[src/rtl/deal_sequencer_if.sv]
// rtl/deal_sequencer_if.sv - handshake between the deal sequencer and the single-card drawer
interface deal_sequencer_if #(
    parameter int NUM_CARDS = 106,
    parameter int IDX_W     = 7
);
    logic                 draw_one;
    logic                 drawer_ready;
    logic                 drawer_done;
    logic [IDX_W-1:0]     drawn_idx;
    logic [NUM_CARDS-1:0] available_card;

    modport master (
        output draw_one, available_card,
        input  drawer_ready, drawer_done, drawn_idx
    );

    modport slave (
        input  draw_one, available_card,
        output drawer_ready, drawer_done, drawn_idx
    );
endinterface

[src/rtl/deal_sequencer.sv]
// rtl/deal_sequencer.sv - owns the deck mask and deals N cards to one hand via the drawer
module deal_sequencer #(
    parameter int NUM_CARDS = 106,
    parameter int IDX_W     = 7,
    parameter int CNT_W     = 5,
    parameter int TIMEOUT   = 255
) (
    input  logic                 clk,
    input  logic                 rst,
    input  logic                 deck_init,
    input  logic                 deal_start,
    input  logic [CNT_W-1:0]     deal_count,
    input  logic                 deal_player,
    deal_sequencer_if.master     drw,
    output logic [NUM_CARDS-1:0] hand0,
    output logic [NUM_CARDS-1:0] hand1,
    output logic [IDX_W-1:0]     cards_left,
    output logic                 busy,
    output logic                 deal_done,
    output logic                 deal_short,
    output logic                 deal_err
);
    localparam int WD_W = $clog2(TIMEOUT + 1);
    localparam logic [IDX_W-1:0] FULL_COUNT = IDX_W'(NUM_CARDS);

    typedef enum logic [2:0] {IDLE, ISSUE, WAIT, COMMIT, FIN} state_t;

    state_t               state, state_nxt;
    logic [NUM_CARDS-1:0] avail;
    logic [CNT_W-1:0]     remaining;
    logic                 player;
    logic [IDX_W-1:0]     idx_q;
    logic [WD_W-1:0]      wd;
    logic                 idx_bad, timed_out, start_empty;

    assign drw.available_card = avail;
    assign busy        = (state != IDLE);
    assign idx_bad     = (int'(idx_q) >= NUM_CARDS) || !avail[idx_q];
    assign timed_out   = !drw.drawer_done && (wd == WD_W'(TIMEOUT - 1));
    // a same-cycle deck_init refills the deck before the deal looks at it
    assign start_empty = (cards_left == '0) && !deck_init;

    always_ff @(posedge clk) begin
        if (rst) state <= IDLE;
        else     state <= state_nxt;
    end

    always_comb begin
        state_nxt    = state;
        drw.draw_one = 1'b0;
        deal_done    = 1'b0;
        case (state)
            IDLE: begin
                if (deal_start)
                    state_nxt = (deal_count == '0 || start_empty) ? FIN : ISSUE;
            end
            ISSUE: begin
                if (drw.drawer_ready) begin
                    drw.draw_one = 1'b1;
                    state_nxt    = WAIT;
                end
            end
            WAIT: begin
                if (drw.drawer_done) state_nxt = COMMIT;
                else if (timed_out)  state_nxt = FIN;
            end
            COMMIT: begin
                if (idx_bad)                             state_nxt = ISSUE;
                else if (remaining == CNT_W'(1))         state_nxt = FIN;
                else if (cards_left == IDX_W'(1))        state_nxt = FIN;
                else                                     state_nxt = ISSUE;
            end
            FIN: begin
                deal_done = 1'b1;
                state_nxt = IDLE;
            end
            default: state_nxt = IDLE;
        endcase
    end

    always_ff @(posedge clk) begin
        if (rst) begin
            avail      <= '1;
            hand0      <= '0;
            hand1      <= '0;
            cards_left <= FULL_COUNT;
            remaining  <= '0;
            player     <= 1'b0;
            idx_q      <= '0;
            wd         <= '0;
            deal_short <= 1'b0;
            deal_err   <= 1'b0;
        end else begin
            case (state)
                IDLE: begin
                    if (deck_init) begin
                        avail      <= '1;
                        hand0      <= '0;
                        hand1      <= '0;
                        cards_left <= FULL_COUNT;
                        deal_err   <= 1'b0;
                    end
                    if (deal_start) begin
                        remaining  <= deal_count;
                        player     <= deal_player;
                        deal_err   <= 1'b0;
                        deal_short <= (deal_count != '0) && start_empty;
                    end
                end
                ISSUE: begin
                    if (drw.drawer_ready) wd <= '0;
                end
                WAIT: begin
                    wd <= wd + WD_W'(1);
                    if (drw.drawer_done) idx_q <= drw.drawn_idx;
                    if (timed_out)       deal_err <= 1'b1;
                end
                COMMIT: begin
                    if (idx_bad) begin
                        deal_err <= 1'b1;
                    end else begin
                        avail[idx_q] <= 1'b0;
                        if (player) hand1[idx_q] <= 1'b1;
                        else        hand0[idx_q] <= 1'b1;
                        cards_left <= cards_left - IDX_W'(1);
                        remaining  <= remaining - CNT_W'(1);
                        if (remaining != CNT_W'(1) && cards_left == IDX_W'(1))
                            deal_short <= 1'b1;
                    end
                end
                default: ;
            endcase
        end
    end
endmodule
[src/flat_wrapper.sv]
// flat-port wrapper written by rule: the top's interface ports become plain ports
module deal_sequencer_flat 
#(
    parameter int NUM_CARDS = 106,
    parameter int IDX_W     = 7,
    parameter int CNT_W     = 5,
    parameter int TIMEOUT   = 255
)
  (clk, rst, deck_init, deal_start, deal_count, deal_player, hand0, hand1, cards_left, busy, deal_done, deal_short, deal_err, drw_draw_one, drw_available_card, drw_drawer_ready, drw_drawer_done, drw_drawn_idx);
  deal_sequencer_if #(.NUM_CARDS(NUM_CARDS), .IDX_W(IDX_W)) drw_i ();
  input  logic clk;
  input  logic rst;
  input  logic deck_init;
  input  logic deal_start;
  input  logic [CNT_W-1:0] deal_count;
  input  logic deal_player;
  output logic [NUM_CARDS-1:0] hand0;
  output logic [NUM_CARDS-1:0] hand1;
  output logic [IDX_W-1:0] cards_left;
  output logic busy;
  output logic deal_done;
  output logic deal_short;
  output logic deal_err;
  output wire logic [$bits(drw_i.draw_one)-1:0] drw_draw_one;
  output wire logic [$bits(drw_i.available_card)-1:0] drw_available_card;
  input wire logic [$bits(drw_i.drawer_ready)-1:0] drw_drawer_ready;
  input wire logic [$bits(drw_i.drawer_done)-1:0] drw_drawer_done;
  input wire logic [$bits(drw_i.drawn_idx)-1:0] drw_drawn_idx;
  assign drw_draw_one = drw_i.draw_one;
  assign drw_available_card = drw_i.available_card;
  assign drw_i.drawer_ready = drw_drawer_ready;
  assign drw_i.drawer_done = drw_drawer_done;
  assign drw_i.drawn_idx = drw_drawn_idx;
  deal_sequencer #(.NUM_CARDS(NUM_CARDS), .IDX_W(IDX_W), .CNT_W(CNT_W), .TIMEOUT(TIMEOUT)) u_core (.clk(clk), .rst(rst), .deck_init(deck_init), .deal_start(deal_start), .deal_count(deal_count), .deal_player(deal_player), .drw(drw_i), .hand0(hand0), .hand1(hand1), .cards_left(cards_left), .busy(busy), .deal_done(deal_done), .deal_short(deal_short), .deal_err(deal_err));
endmodule
[config.mk]
export PLATFORM = ihp-sg13g2
export DESIGN_NAME = deal_sequencer_flat
export DESIGN_NICKNAME = d
export VERILOG_FILES = /design/src/rtl/deal_sequencer_if.sv /design/src/rtl/deal_sequencer.sv /design/src/flat_wrapper.sv
export SDC_FILE = /design/constraint.sdc
export NUM_CORES = 1
export LEC_CHECK = 0
export BUFFER_PORTS_ARGS = -buffer_cell sg13g2_buf_2
export CELL_PAD_IN_SITES_DETAIL_PLACEMENT = 1
export CELL_PAD_IN_SITES_GLOBAL_PLACEMENT = 2
export CORE_AREA = 24 24 312 315
export CTS_BUF_LIST = sg13g2_buf_4
export DETAILED_ROUTE_END_ITERATION = 7
export DIE_AREA = 0 0 336 339
export PLACE_DENSITY = 0.81
export SYNTH_ARGS = -nofsm -noshare
export SYNTH_HDL_FRONTEND = slang
export SYNTH_SLANG_ARGS = --single-unit
[constraint.sdc]
create_clock -name clk -period 2.2 [get_ports clk]
set_input_delay 0.44 -clock clk [delete_from_list [all_inputs] [get_ports clk]]
set_output_delay 0.44 -clock clk [all_outputs]
set_load 0.02 [all_outputs]
# Word level (Yosys, flattened, before mapping)
# Index checks and enable logic that the tools add are counted.
# op_classes
eq_ne,19
n_reduce_logical,28
bitwise,4
n_lt_le_gt_ge,3
muxes,43
addsub,3
# op_table
operator,n
2-to-1 mux 106 bit,7
one-hot mux 106 bit (2 select lines),3
OR 106 bit,2
AND 106 bit,1
NOT 106 bit,1
2-to-1 mux 3 bit,8
one-hot mux 8 bit (2 select lines),1
AND reduction 4 bit,4
2-to-1 mux 7 bit,2
one-hot mux 7 bit (2 select lines),1
2-to-1 mux 1 bit,12
one-hot mux 3 bit (4 select lines),1
2-to-1 mux 5 bit,2
"inequality test 2 bit, second input constant",5
one-hot mux 5 bit (2 select lines),1
AND reduction 3 bit,3
"adder 8 x 1 -> 8 bit, second input constant",1
"equality test 8 bit, second input constant",1
"< comparator 7 x 8 -> 1 bit, second input constant",1
2-to-1 mux 8 bit,1
"inequality test 2 x 1 -> 1 bit, second input constant",4
binary-select mux 1 bit (select 7 bit),1
demux 1 bit (select 7 bit),1
"equality test 7 x 1 -> 1 bit, second input constant",1
23 further kinds,35
# totals
register_bits,351
elab_cells,111
in_bits,19
output_inout_bits,330

# Longest topological paths before layout
# Gate-level depths: netlist of the first run.
# logic_depth
depth_word,8
depth_mapped,15

# Worst setup path before layout of the first run
# OpenSTA, ideal clock, no wires.
# synth_timing
path_kind,reg2reg
from,reg u_core.idx_q[2]
to,reg u_core.hand0[0]
stages_incl_launch_ff,15
path_slack_ns,0.455
n_path_buf,6
arrival_time_ns,1.624
path_cell_list,dfrbpq_1 > buf_8 > buf_4 > mux2_1 > a221oi_1 > o21ai_1 > a22oi_1 > and4_1 > nand3_1 > buf_2 > a22oi_1 > buf_8 > buf_16 > buf_16 > o21ai_1
# synth_between
elab_chain_cells,8
word_cells_on_any_way,16
classes_between,order compare: 3; eq/ne: 1; mux: 7; bitwise: 1; reduce/logical: 4
# synth_rtl
item,line,rtl
"start, declared",deal_sequencer.sv:32,logic [IDX_W-1:0] idx_q;
"start signal, assigned",deal_sequencer.sv:115,if (drw.drawer_done) idx_q <= drw.drawn_idx;
< comparator 7 x 8 -> 1 bit (not written as such) / greater-or-equal comparator 7 x 1 -> 1 bit (equally long branches),deal_sequencer.sv:124,else hand0[idx_q] <= 1'b1;
logical AND 1 bit (not written as such),deal_sequencer.sv:124,
2-to-1 mux 1 bit (not written as such),deal_sequencer.sv:124,
demux 1 bit (select 7 bit),deal_sequencer.sv:124,
OR 106 bit (no source line),n/a,
2-to-1 mux 106 bit,deal_sequencer.sv:123,if (player) hand1[idx_q] <= 1'b1;
2-to-1 mux 106 bit,deal_sequencer.sv:119,if (idx_bad) begin
one-hot mux 106 bit (2 select lines),deal_sequencer.sv:94,case (state)
"end signal, assigned",deal_sequencer.sv:84,hand0 <= '0;
"end signal, assigned",deal_sequencer.sv:98,hand0 <= '0;
"end signal, assigned by index",deal_sequencer.sv:124,
"end, declared",deal_sequencer.sv:15,"output logic [NUM_CARDS-1:0] hand0,"
# Parallel ways exist; a longest one is shown, timed or not. The select of a mux whose other input is x is not followed.
# A chain may end at the register's enable or synchronous reset.

# Worst setup path in the final report of the first run
# layout_timing
from,reg u_core.idx_q[1]
to,reg u_core.hand1[58]
# layout_between
elab_chain_cells,8
word_cells_on_any_way,16
classes_between,order compare: 3; eq/ne: 1; mux: 7; bitwise: 1; reduce/logical: 4
# layout_rtl
item,line,rtl
< comparator 7 x 8 -> 1 bit (not written as such) / greater-or-equal comparator 7 x 1 -> 1 bit (equally long branches),deal_sequencer.sv:123,
logical AND 1 bit (not written as such),deal_sequencer.sv:123,
2-to-1 mux 1 bit (not written as such),deal_sequencer.sv:123,
demux 1 bit (select 7 bit),deal_sequencer.sv:123,
OR 106 bit (no source line),n/a,
2-to-1 mux 106 bit,deal_sequencer.sv:123,
2-to-1 mux 106 bit,deal_sequencer.sv:119,
one-hot mux 106 bit (2 select lines),deal_sequencer.sv:94,
"end signal, assigned",deal_sequencer.sv:85,hand1 <= '0;
"end signal, assigned",deal_sequencer.sv:99,hand1 <= '0;
"end signal, assigned by index",deal_sequencer.sv:123,
"end, declared",deal_sequencer.sv:16,"output logic [NUM_CARDS-1:0] hand1,"
# Parallel ways exist; a longest one is shown, timed or not. The select of a mux whose other input is x is not followed.

==> results of run 1 <==
==> timing repair <==
item,4_1_cts,5_1_grt
hold buffers,0,0
cloned,0,0
endpoints found under the setup margin,246,287
pin swaps,1,3
resized for setup,4,28
hold endpoints to repair,0,0
setup buffers,2,10
==> cell usage in the layout (no fill, tap or decap), types with 3 or more instances in the layout <==
master,count
a21o_1,4
or2_1,4
nor3_1,15
nor2_1,138
inv_1,160
inv_2,7
a22oi_1,127
a221oi_1,22
nor2b_1,12
nand3b_1,9
and2_1,20
nand4_1,5
nand2_1,489
mux4_1,3
and4_1,4
dfrbpq_2,3
nor4_1,6
buf_8,14
inv_4,3
dfrbpq_1,348
nor2b_2,6
a21oi_1,29
o21ai_1,247
buf_2,389
tiehi,351
nand2b_1,9
mux2_1,30
nand3_1,14
buf_4,118
buf_1,175
and3_1,4
==> per-stage QoR <==
stage / instance area, um^2 / utilization / hold WS, ns
after floorplan: 33000 / - / 0.2855
after global placement: 36320 / 0.4390 / 0.2717
after detailed placement: 36330 / 0.4391 / 0.2747
after CTS: 38020 / 0.4596 / 0.1380
after global routing: 38200 / 0.4617 / 0.1027
final: 38200 / 0.4617 / 0.1743
==> worst paths after layout <==
path	start	to	slack, ns
max	u_core.idx_q[1]	u_core.hand1[58]	0.12
min	deal_player	u_core.player	0.17
max reg2reg	u_core.idx_q[1]	u_core.hand1[58]	0.12
min reg2reg	u_core.hand0[74]	u_core.hand0[74]	0.28
==> cells by family (layout without fill, tap and decap cells) <==
kind of cell | Yosys count | count (layout)
other | 1 | 351
and+or+nand+nor | 738 | 738
buffers and inverters | 276 | 867
AOI/OAI and AO/OA | 429 | 429
xor gates and xnor gates | 1 | 1
DFF | 351 | 351
muxes | 33 | 33
==> per-layer routing <==
metal   up-vias  routed length [um]  global-route usage
Metal1     7844                   -                   -
Metal3      193               41950              0.1696
Metal5        -                   0                   0
Metal2     7196               49670              0.2564
Metal4        0                1576            0.001144
==> flip-flops by register name (all words and copies together) (netlist names) <==
signal,count
u_core.cards_left,7
u_core.deal_err,1
u_core.deal_short,1
u_core.drw.available_card,106
u_core.hand0,106
u_core.hand1,106
u_core.idx_q,7
u_core.player,1
u_core.remaining,5
u_core.state,3
u_core.wd,8
==> layout make-up <==
type                       count  area share
inverter                     126     0.01810
sequential                   351      0.4503
timing repair buffer         600      0.1434
multi-input combinational   1201      0.2777
tie                          351     0.06669
clock buffer                  97     0.03686
clock inverter                44    0.006887
==> worst min-delay path: cells and delay by family <==
family	cells	cell delay, ns
compound gates	1	0.06
buf+inv	1	0.06
simple gates	1	0.04
==> where the power goes <==
group          switching (uW)  internal (uW)
Combinational            1850            986
Sequential               88.1           8480
Clock                    1750           1680
==> impl_results.md, run 1 <==
* Crit path max-delay family: buffers and inverters
* Mapped Cells at 1829
* Pin count of the biggest net entering global routing at 17
* Total of max-cap violations at 0
* R2R cell count at 16
* Via Count at 15230
* Largest family of logic cells by synthesized area: simple AND/OR/NAND/NOR gates
* Syn Area/Cell at 16.65 um^2
* Core region area at 0.08274 mm^2
* Layout area overhead at 25.42%
* Largest area contributor in the netlist: dfrbpq_1
* Pins over their fanout limit at 1
* Area share of xor/xnor cells in the synthesized design at 0.0004767
* Initial Utilization at 0.3681
* Final non-filler cell total at 2770
* Fmax at 481.6 MHz
* Layout Nets at 2734
* Tmin final at 2.076 ns
* PwrDens at 388.6 mW/mm^2
* Mux share of post-synthesis cell area at 0.02163
* CP Depth at 16
* Final WS setup at 0.1238 ns
* # DRC at 0
* Synth Flop Type: dfrbpq_1
* Max Transition Viols Final at 0
* WL per Instance at 33.65 um
* Die X at 336 um
* Post-route ant nets at 0
* Well tap count at 0
* Clk Latency, worst-skew pair at 0.48 ns
* H-tree depth at 4
* Crit-path cells: buf_8, buf_8, buf_2, mux2_1, a22oi_1, or2_1, a21oi_1, a221oi_1, buf_2, nand3_1, a22oi_1, buf_2, buf_8, buf_4, buf_2, o21ai_1
* Setup_tns at 0 ns
* Worst Hold Depth at 3
* Number of I/O port buffers at 348
* Die H at 339 um
* Setup Viol. Count Final at 0
* HP Class: primary input to flop
* Worst slew pin tran at 0.4534 ns
* Layout cell share with drive strength beyond 1 at 0.1964
* Synth warnings at 1
* Outcome: complete, but fails checks
* Crit-path most repeated cell: buf_2
* Crit path DAT at 2.44 ns
* Via-to-Cell Ratio at 5.499
* Worst EP required at 2.56 ns
* Placed Cells incl. Taps at 2618
* Initial antenna violation count at 0
* Post-synthesis simple-gate area fraction at 0.1862
* Multi-input gate area at 0.01061 mm^2
* FP Rows at 76
* TritonRoute pass-1 iters at 4
* Count leader, synth: nand2_1
* Yosys top cell area share at 0.5647
* Die area at 0.1139 mm^2
* Max-slew headroom at 0.8192
* Register bit total from synthesis at 351
* Clock buffer count from CTS at 84
* Num ports at 349
* CP max FO at 8
* Crit path kind: flop to flop
* Crit end category: flop
* Clk_skew at 0.02222 ns
* Synth area leaders: dfrbpq_1 56%, nand2_1 12%, o21ai_1 7.4%
* Post-synthesis cell area at 0.03046 mm^2
* Seq/Total Area, Yosys at 0.5647
* Synth cell count leaders: 489 x nand2_1, 351 x dfrbpq_1, 247 x o21ai_1, 138 x nor2_1, 127 x a22oi_1
* Hold Vio Cnt, Final at 0
* RePlAce Congestion at 0.5831
* Compound-Gate Fraction of Synth Area at 0.1396
* Filler Cells Inserted at 5917
* Root Buffer: buf_4
* GRT Total Usage at 0.1048
* First-pass GRT wire length at 133.9 mm
* CTS sink count at 351
* Leak at 2.689 uW
* Clock-pin transition on the worst setup and hold timing paths at 0.05 ns
* Distinct cell type count after synthesis at 33
* Drt total wl at 93.20 mm
* Initial drt markers at 739
* CTS tree: done
* Tot Pwr at 14840 uW
* Fin crit share at 0.9437
* Clk buf depth at 3
* FF/Latch Area at 0.01720 mm^2
* Dpl ws at -0.1580 ns
* Worst Path Buf+Inv at 8
* Failing checks: max-fanout violations
* Slowest cell delay on critical path at 0.22 ns
* DPL Wire Length at 76.06 mm
* Peak VDD IR at 0.009148 V
* Grt total ovfl at 0
* Antenna diode count at 0
* CP max stage cell: dfrbpq_2
* Vias in the first global route at 16300
* Setup crit start kind: flop
(Power assumes the default switching activity.)
==> run 2: changes to the inputs <==
- GPL_ROUTABILITY_DRIVEN: default -> 0
- RECOVER_POWER: default -> 25
==> impl_results.md, run 2 (same netlist as run 1, synthesis figures left out) <==
* Pin count of the biggest net entering global routing at 17
* Clock buffer count from CTS at 84
* Multi-input gate area at 0.01061 mm^2
* Crit path kind: flop to flop
* Worst Hold Depth at 3
* Initial drt markers at 707
* Fmax at 481.7 MHz
* Crit path DAT at 2.44 ns
* Clock share of power at 0.232
* PwrDens at 391.6 mW/mm^2
* Antenna diode count at 0
* Length of routed Metal3 wiring at 41.97 mm
* Setup_tns at 0 ns
* CTS Hold Buffers Added at 0
* Crit-path cells: buf_8, buf_8, buf_2, mux2_1, a22oi_1, or2_1, a21oi_1, a221oi_1, buf_2, nand3_1, a22oi_1, buf_2, buf_8, buf_4, buf_2, o21ai_1
* Filler Cells Inserted at 5981
* Core region area at 0.08274 mm^2
* Initial antenna violation count at 0
* Initial Utilization at 0.3681
* Switching Fraction at 0.2490
* # DRC at 0
* FF/Latch Area at 0.01720 mm^2
* Layout cell share with drive strength beyond 1 at 0.1401
* Crit end category: flop
* Max Transition Viols Final at 0
* First-pass GRT wire length at 133.9 mm
* Metal4 routed WL at 1.276 mm
* Grt total ovfl at 0
* Combinational Power Share at 0.191
* Min Hold Slack at 0.1729 ns
* Die area at 0.1139 mm^2
* Vias in the first global route at 16300
* Tmin final at 2.076 ns
* Via-to-Cell Ratio at 5.510
* WL per Instance at 33.60 um
* Wl on Metal2 at 49.83 mm
* Worst slew pin tran at 0.4565 ns
* Clk_skew at 0.02305 ns
* Setup Viol. Count Final at 0
* Total of max-cap violations at 0
* Final WS setup at 0.1240 ns
* DPL Wire Length at 76.06 mm
* NetSw at 3697 uW
* Crit-path most repeated cell: buf_2
* Die X at 336 um
* Peak VDD IR at 0.008006 V
* Failing checks: max-fanout violations
* Layout area overhead at 24.49%
* Dpl ws at -0.1580 ns
* Fin crit share at 0.9436
* HP Class: primary input to flop
* Hold Vio Cnt, Final at 0
* CTS tree: done
* Num ports at 349
* Clk Latency, worst-skew pair at 0.48 ns
* Number of I/O port buffers at 348
* Internal power at 11150 uW
* Max-slew headroom at 0.8179
* Via Count at 15260
* Well tap count at 0
* Root Buffer: buf_4
* Worst EP required at 2.56 ns
* Commonest non-fill, non-tap cell in the layout: nand2_1
* Clk buf depth at 3
* CP max stage cell: dfrbpq_2
* R2R cell count at 16
* Post-route ant nets at 0
* Setup crit start kind: flop
* FP Rows at 76
* Most frequent cells in the layout: 489 x nand2_1, 351 x tiehi, 348 x dfrbpq_1
* CTS sink count at 351
* CP max FO at 8
* Leak at 2.686 uW
* H-tree depth at 4
* Die H at 339 um
* Clock-pin transition on the worst setup and hold timing paths at 0.05 ns
* Pins over their fanout limit at 1
* TritonRoute pass-1 iters at 5
* Layout Nets at 2734
* GRT Total Usage at 0.1048
* Outcome: complete, but fails checks
* Power share of the sequential group at 0.577
* Drt total wl at 93.08 mm
* Slowest cell delay on critical path at 0.22 ns
[run 2: cell count changes in the layout (fill, tap and decap cells not counted)]
cell   change
buf_2    -156
buf_1    +156
[run 2: path summary, 6_finish.rpt]
check | end | slack [ns] | from
max | u_core.hand1[58] | 0.12 | u_core.idx_q[1]
min | u_core.player | 0.17 | deal_player
max reg2reg | u_core.hand1[58] | 0.12 | u_core.idx_q[1]
min reg2reg | u_core.hand0[74] | 0.28 | u_core.hand0[74]
[run 2: power by group through the flow]
stage	Combinational, uW	Sequential, uW	Clock [uW]
finish	2830	8570	3440
global route	3100	8570	3770
CTS	2730	8570	3450
detailed placement	2710	8680	0
global placement	2670	8670	0
floorplan	2190	8650	0
[run 2: layer usage]
layer | share of wire | track usage | vias to the layer above
Metal2 | 0.54 | 0.2564 | 7249
Metal3 | 0.45 | 0.1696 | 167
Metal1 | - | - | 7846
Metal4 | 0.014 | 0.001144 | 0
Metal5 | 0 | 0 | -
[run 2: cell type report]
type                            instances  area share
Clock buffer                           97     0.03713
Clock inverter                         44    0.006939
Tie cell                              351     0.06719
Inverter                              126     0.01823
Timing Repair Buffer                  600      0.1371
Multi-Input combinational cell       1201      0.2798
Sequential cell                       351      0.4537
[run 2: timing repair]
action,4_1_cts,5_1_grt
resized for setup,4,28
pin swaps,1,3
setup endpoints to repair,246,287
gates cloned,0,0
setup buffers,2,10
[run 2: worst max-delay path: cells and delay by family (launching register included)]
| kind | cells | cell delay (ns) |
|---|---|---|
| multiplexers | 1 | 0.17 |
| AO/OA/AOI/OAI | 5 | 0.48 |
| AND/OR/NAND/NOR | 2 | 0.19 |
| flip-flops | 1 | 0.22 |
| buffers and inverters | 8 | 0.92 |
[run 2: per-stage QoR]
step	cell area (um^2)	utilization	instances	power (uW)
3_5_place_dp	36330	0.4391	2618	11390
6_report	37920	0.4583	2770	14850
2_1_floorplan	33000	-	2179	10850
5_1_grt	37920	0.4583	2770	15440
3_3_place_gp	36320	0.4390	2617	11340
4_1_cts	38020	0.4596	2761	14750
==> run 3: changes to the inputs <==
- ABC_CLOCK_PERIOD_IN_PS: default -> 2390
- CORE_AREA: 24 24 312 315 -> 24 24 301 304
- DIE_AREA: 0 0 336 339 -> 0 0 325 328
- PLACE_DENSITY: 0.81 -> 0.87
- clock period: 2.2 -> 2.39 ns (I/O delays scaled with it)
==> impl_results.md, run 3 (same netlist as run 1, synthesis figures left out) <==
* Outcome: complete, but fails checks
* Failing checks: max-fanout violations
* Vias in the first global route at 16230
* Via-to-Cell Ratio at 5.671
* Clk Latency, worst-skew pair at 0.47 ns
* Layout area overhead at 22.45%
* Tmin final at 2.273 ns
* Die H at 328 um
* Area after DPL at 0.03613 mm^2
* Placed Cells incl. Taps at 2604
* Clk buf depth at 3
* Crit path max-delay family: buffers and inverters
* Root Buffer: buf_4
* Core region area at 0.07642 mm^2
* Fin crit share at 0.9511
* Antenna diode count at 0
* Crit-path cells: buf_4, buf_4, buf_2, and2_1, a221oi_1, a21oi_1, o21ai_1, and4_1, nand3_1, a22oi_1, buf_2, buf_8, buf_2, buf_1, o21ai_1
* CTS tree: done
* Num ports at 349
* Commonest non-fill, non-tap cell in the layout: nand2_1
* Pin count of the biggest net entering global routing at 17
* Worst Path Buf+Inv at 7
* Well tap count at 0
* Peak VDD IR at 0.008115 V
* Clock-pin transition on the worst setup and hold timing paths at 0.05 ns
* Crit path DAT at 2.60 ns
* Setup_tns at 0 ns
* Crit path kind: flop to flop
* Initial Utilization at 0.3985
* Metal4 routed WL at 2.680 mm
* Clock buffer count from CTS at 80
* Die area at 0.1066 mm^2
* Worst EP required at 2.72 ns
* Leak at 2.328 uW
* Layout Nets at 2711
* CTS sink count at 351
* Post-route ant nets at 0
* Fmax at 439.9 MHz
* Layout cell share with drive strength beyond 1 at 0.1272
* HP Class: primary input to flop
* FP Rows at 73
* Tot Pwr at 13150 uW
* Setup Viol. Count Final at 0
* PwrDens at 352.6 mW/mm^2
* Total of max-cap violations at 0
* First-pass GRT wire length at 131.5 mm
* Crit end category: flop
* WL per Instance at 33.55 um
* Setup crit start kind: flop
* Max Transition Viols Final at 0
* Max-slew headroom at 0.8261
* Dpl ws at -0.1332 ns
* Grt total ovfl at 0
* Length of routed Metal3 wiring at 41.09 mm
* Final non-filler cell total at 2720
* DR top layer: Metal5
* Number of I/O port buffers at 348
* Most frequent cells in the layout: 489 x nand2_1, 351 x tiehi, 349 x dfrbpq_1
* Drt total wl at 91.25 mm
* Die X at 325 um
* Crit-path most repeated cell: buf_2
* DPL Wire Length at 74.61 mm
* GRT Total Usage at 0.1090
* Pins over their fanout limit at 1
* H-tree depth at 4
* Final WS setup at 0.1168 ns
* Via Count at 15420
* Initial antenna violation count at 0
* CP max stage cell: dfrbpq_1
* CP max FO at 8
* Slowest cell delay on critical path at 0.20 ns
* Clk_skew at 0.02171 ns
* Fin area at 0.03729 mm^2
* TritonRoute pass-1 iters at 5
* Wl on Metal2 at 47.47 mm
* Filler Cells Inserted at 5481
* Worst slew pin tran at 0.4360 ns
* Initial drt markers at 845
* Hold Vio Cnt, Final at 0
* # DRC at 0
run 3: cell types whose count changed in the layout (fill, tap and decap cells not counted), moves of 3 or more:
cell,previous run,this run
buf_8,14,10
inv_1,160,149
inv_4,3,0
buf_2,233,221
buf_4,118,99
run 3: final cells by class:
type | count | area (um^2) | area share
clock buffer | 81 | 1176 | 0.03153
clock inverter | 29 | 166.9 | 0.004476
inverter | 126 | 687.7 | 0.01844
multi-input combinational | 1201 | 10610 | 0.2844
sequential | 351 | 17200 | 0.4612
tie | 351 | 2547 | 0.06831
timing repair buffer | 581 | 4912 | 0.1317
run 3: timing repair:
item,in CTS,in global routing
setup buffers,2,5
hold buffers,0,0
pin swaps,2,4
resized for setup,5,12
gates cloned,0,0
setup endpoints to repair,16,169
run 3: stage by stage:
stage / utilization / hold WS (ns)
final: 0.4880 / 0.2154
after floorplan: - / 0.2855
after detailed placement: 0.4727 / 0.2769
after global placement: 0.4723 / 0.2719
after CTS: 0.4907 / 0.1841
after global routing: 0.4880 / 0.1668
run 3: worst paths after layout:
| check | from | endpoint | slack (ns) | cells after the start |
|---|---|---|---|---|
| max | u_core.idx_q[2] | u_core.hand0[101] | 0.12 | 15 |
| min | deal_player | u_core.player | 0.22 | 3 |
| max reg2reg | u_core.idx_q[2] | u_core.hand0[101] | 0.12 | 15 |
| min reg2reg | u_core.hand0[1] | u_core.hand0[1] | 0.28 | 2 |
run 3: worst register-to-register path: stages (launching register included):
cell and delay, ns:
dfrbpq_1 0.20, buf_4 0.11, buf_4 0.12, buf_2 0.12, and2_1 0.11, a221oi_1 0.16
a21oi_1 0.06, o21ai_1 0.17, and4_1 0.20, nand3_1 0.11, a22oi_1 0.17, buf_2 0.13
buf_8 0.10, buf_2 0.13, buf_1 0.15, o21ai_1 0.09
run 3: power breakdown:
part | total [uW] | internal, uW | switching, uW
combinational | 2470 | 783 | 1690
sequential | 7890 | 7810 | 80.1
clock | 2790 | 1280 | 1500
run 3: metal layers:
metal | global-route usage | vias to the layer above
Metal1 | - | 7758
Metal2 | 0.2677 | 7365
Metal3 | 0.1762 | 299
Metal4 | 0.001472 | 2
Metal5 | 0 | -
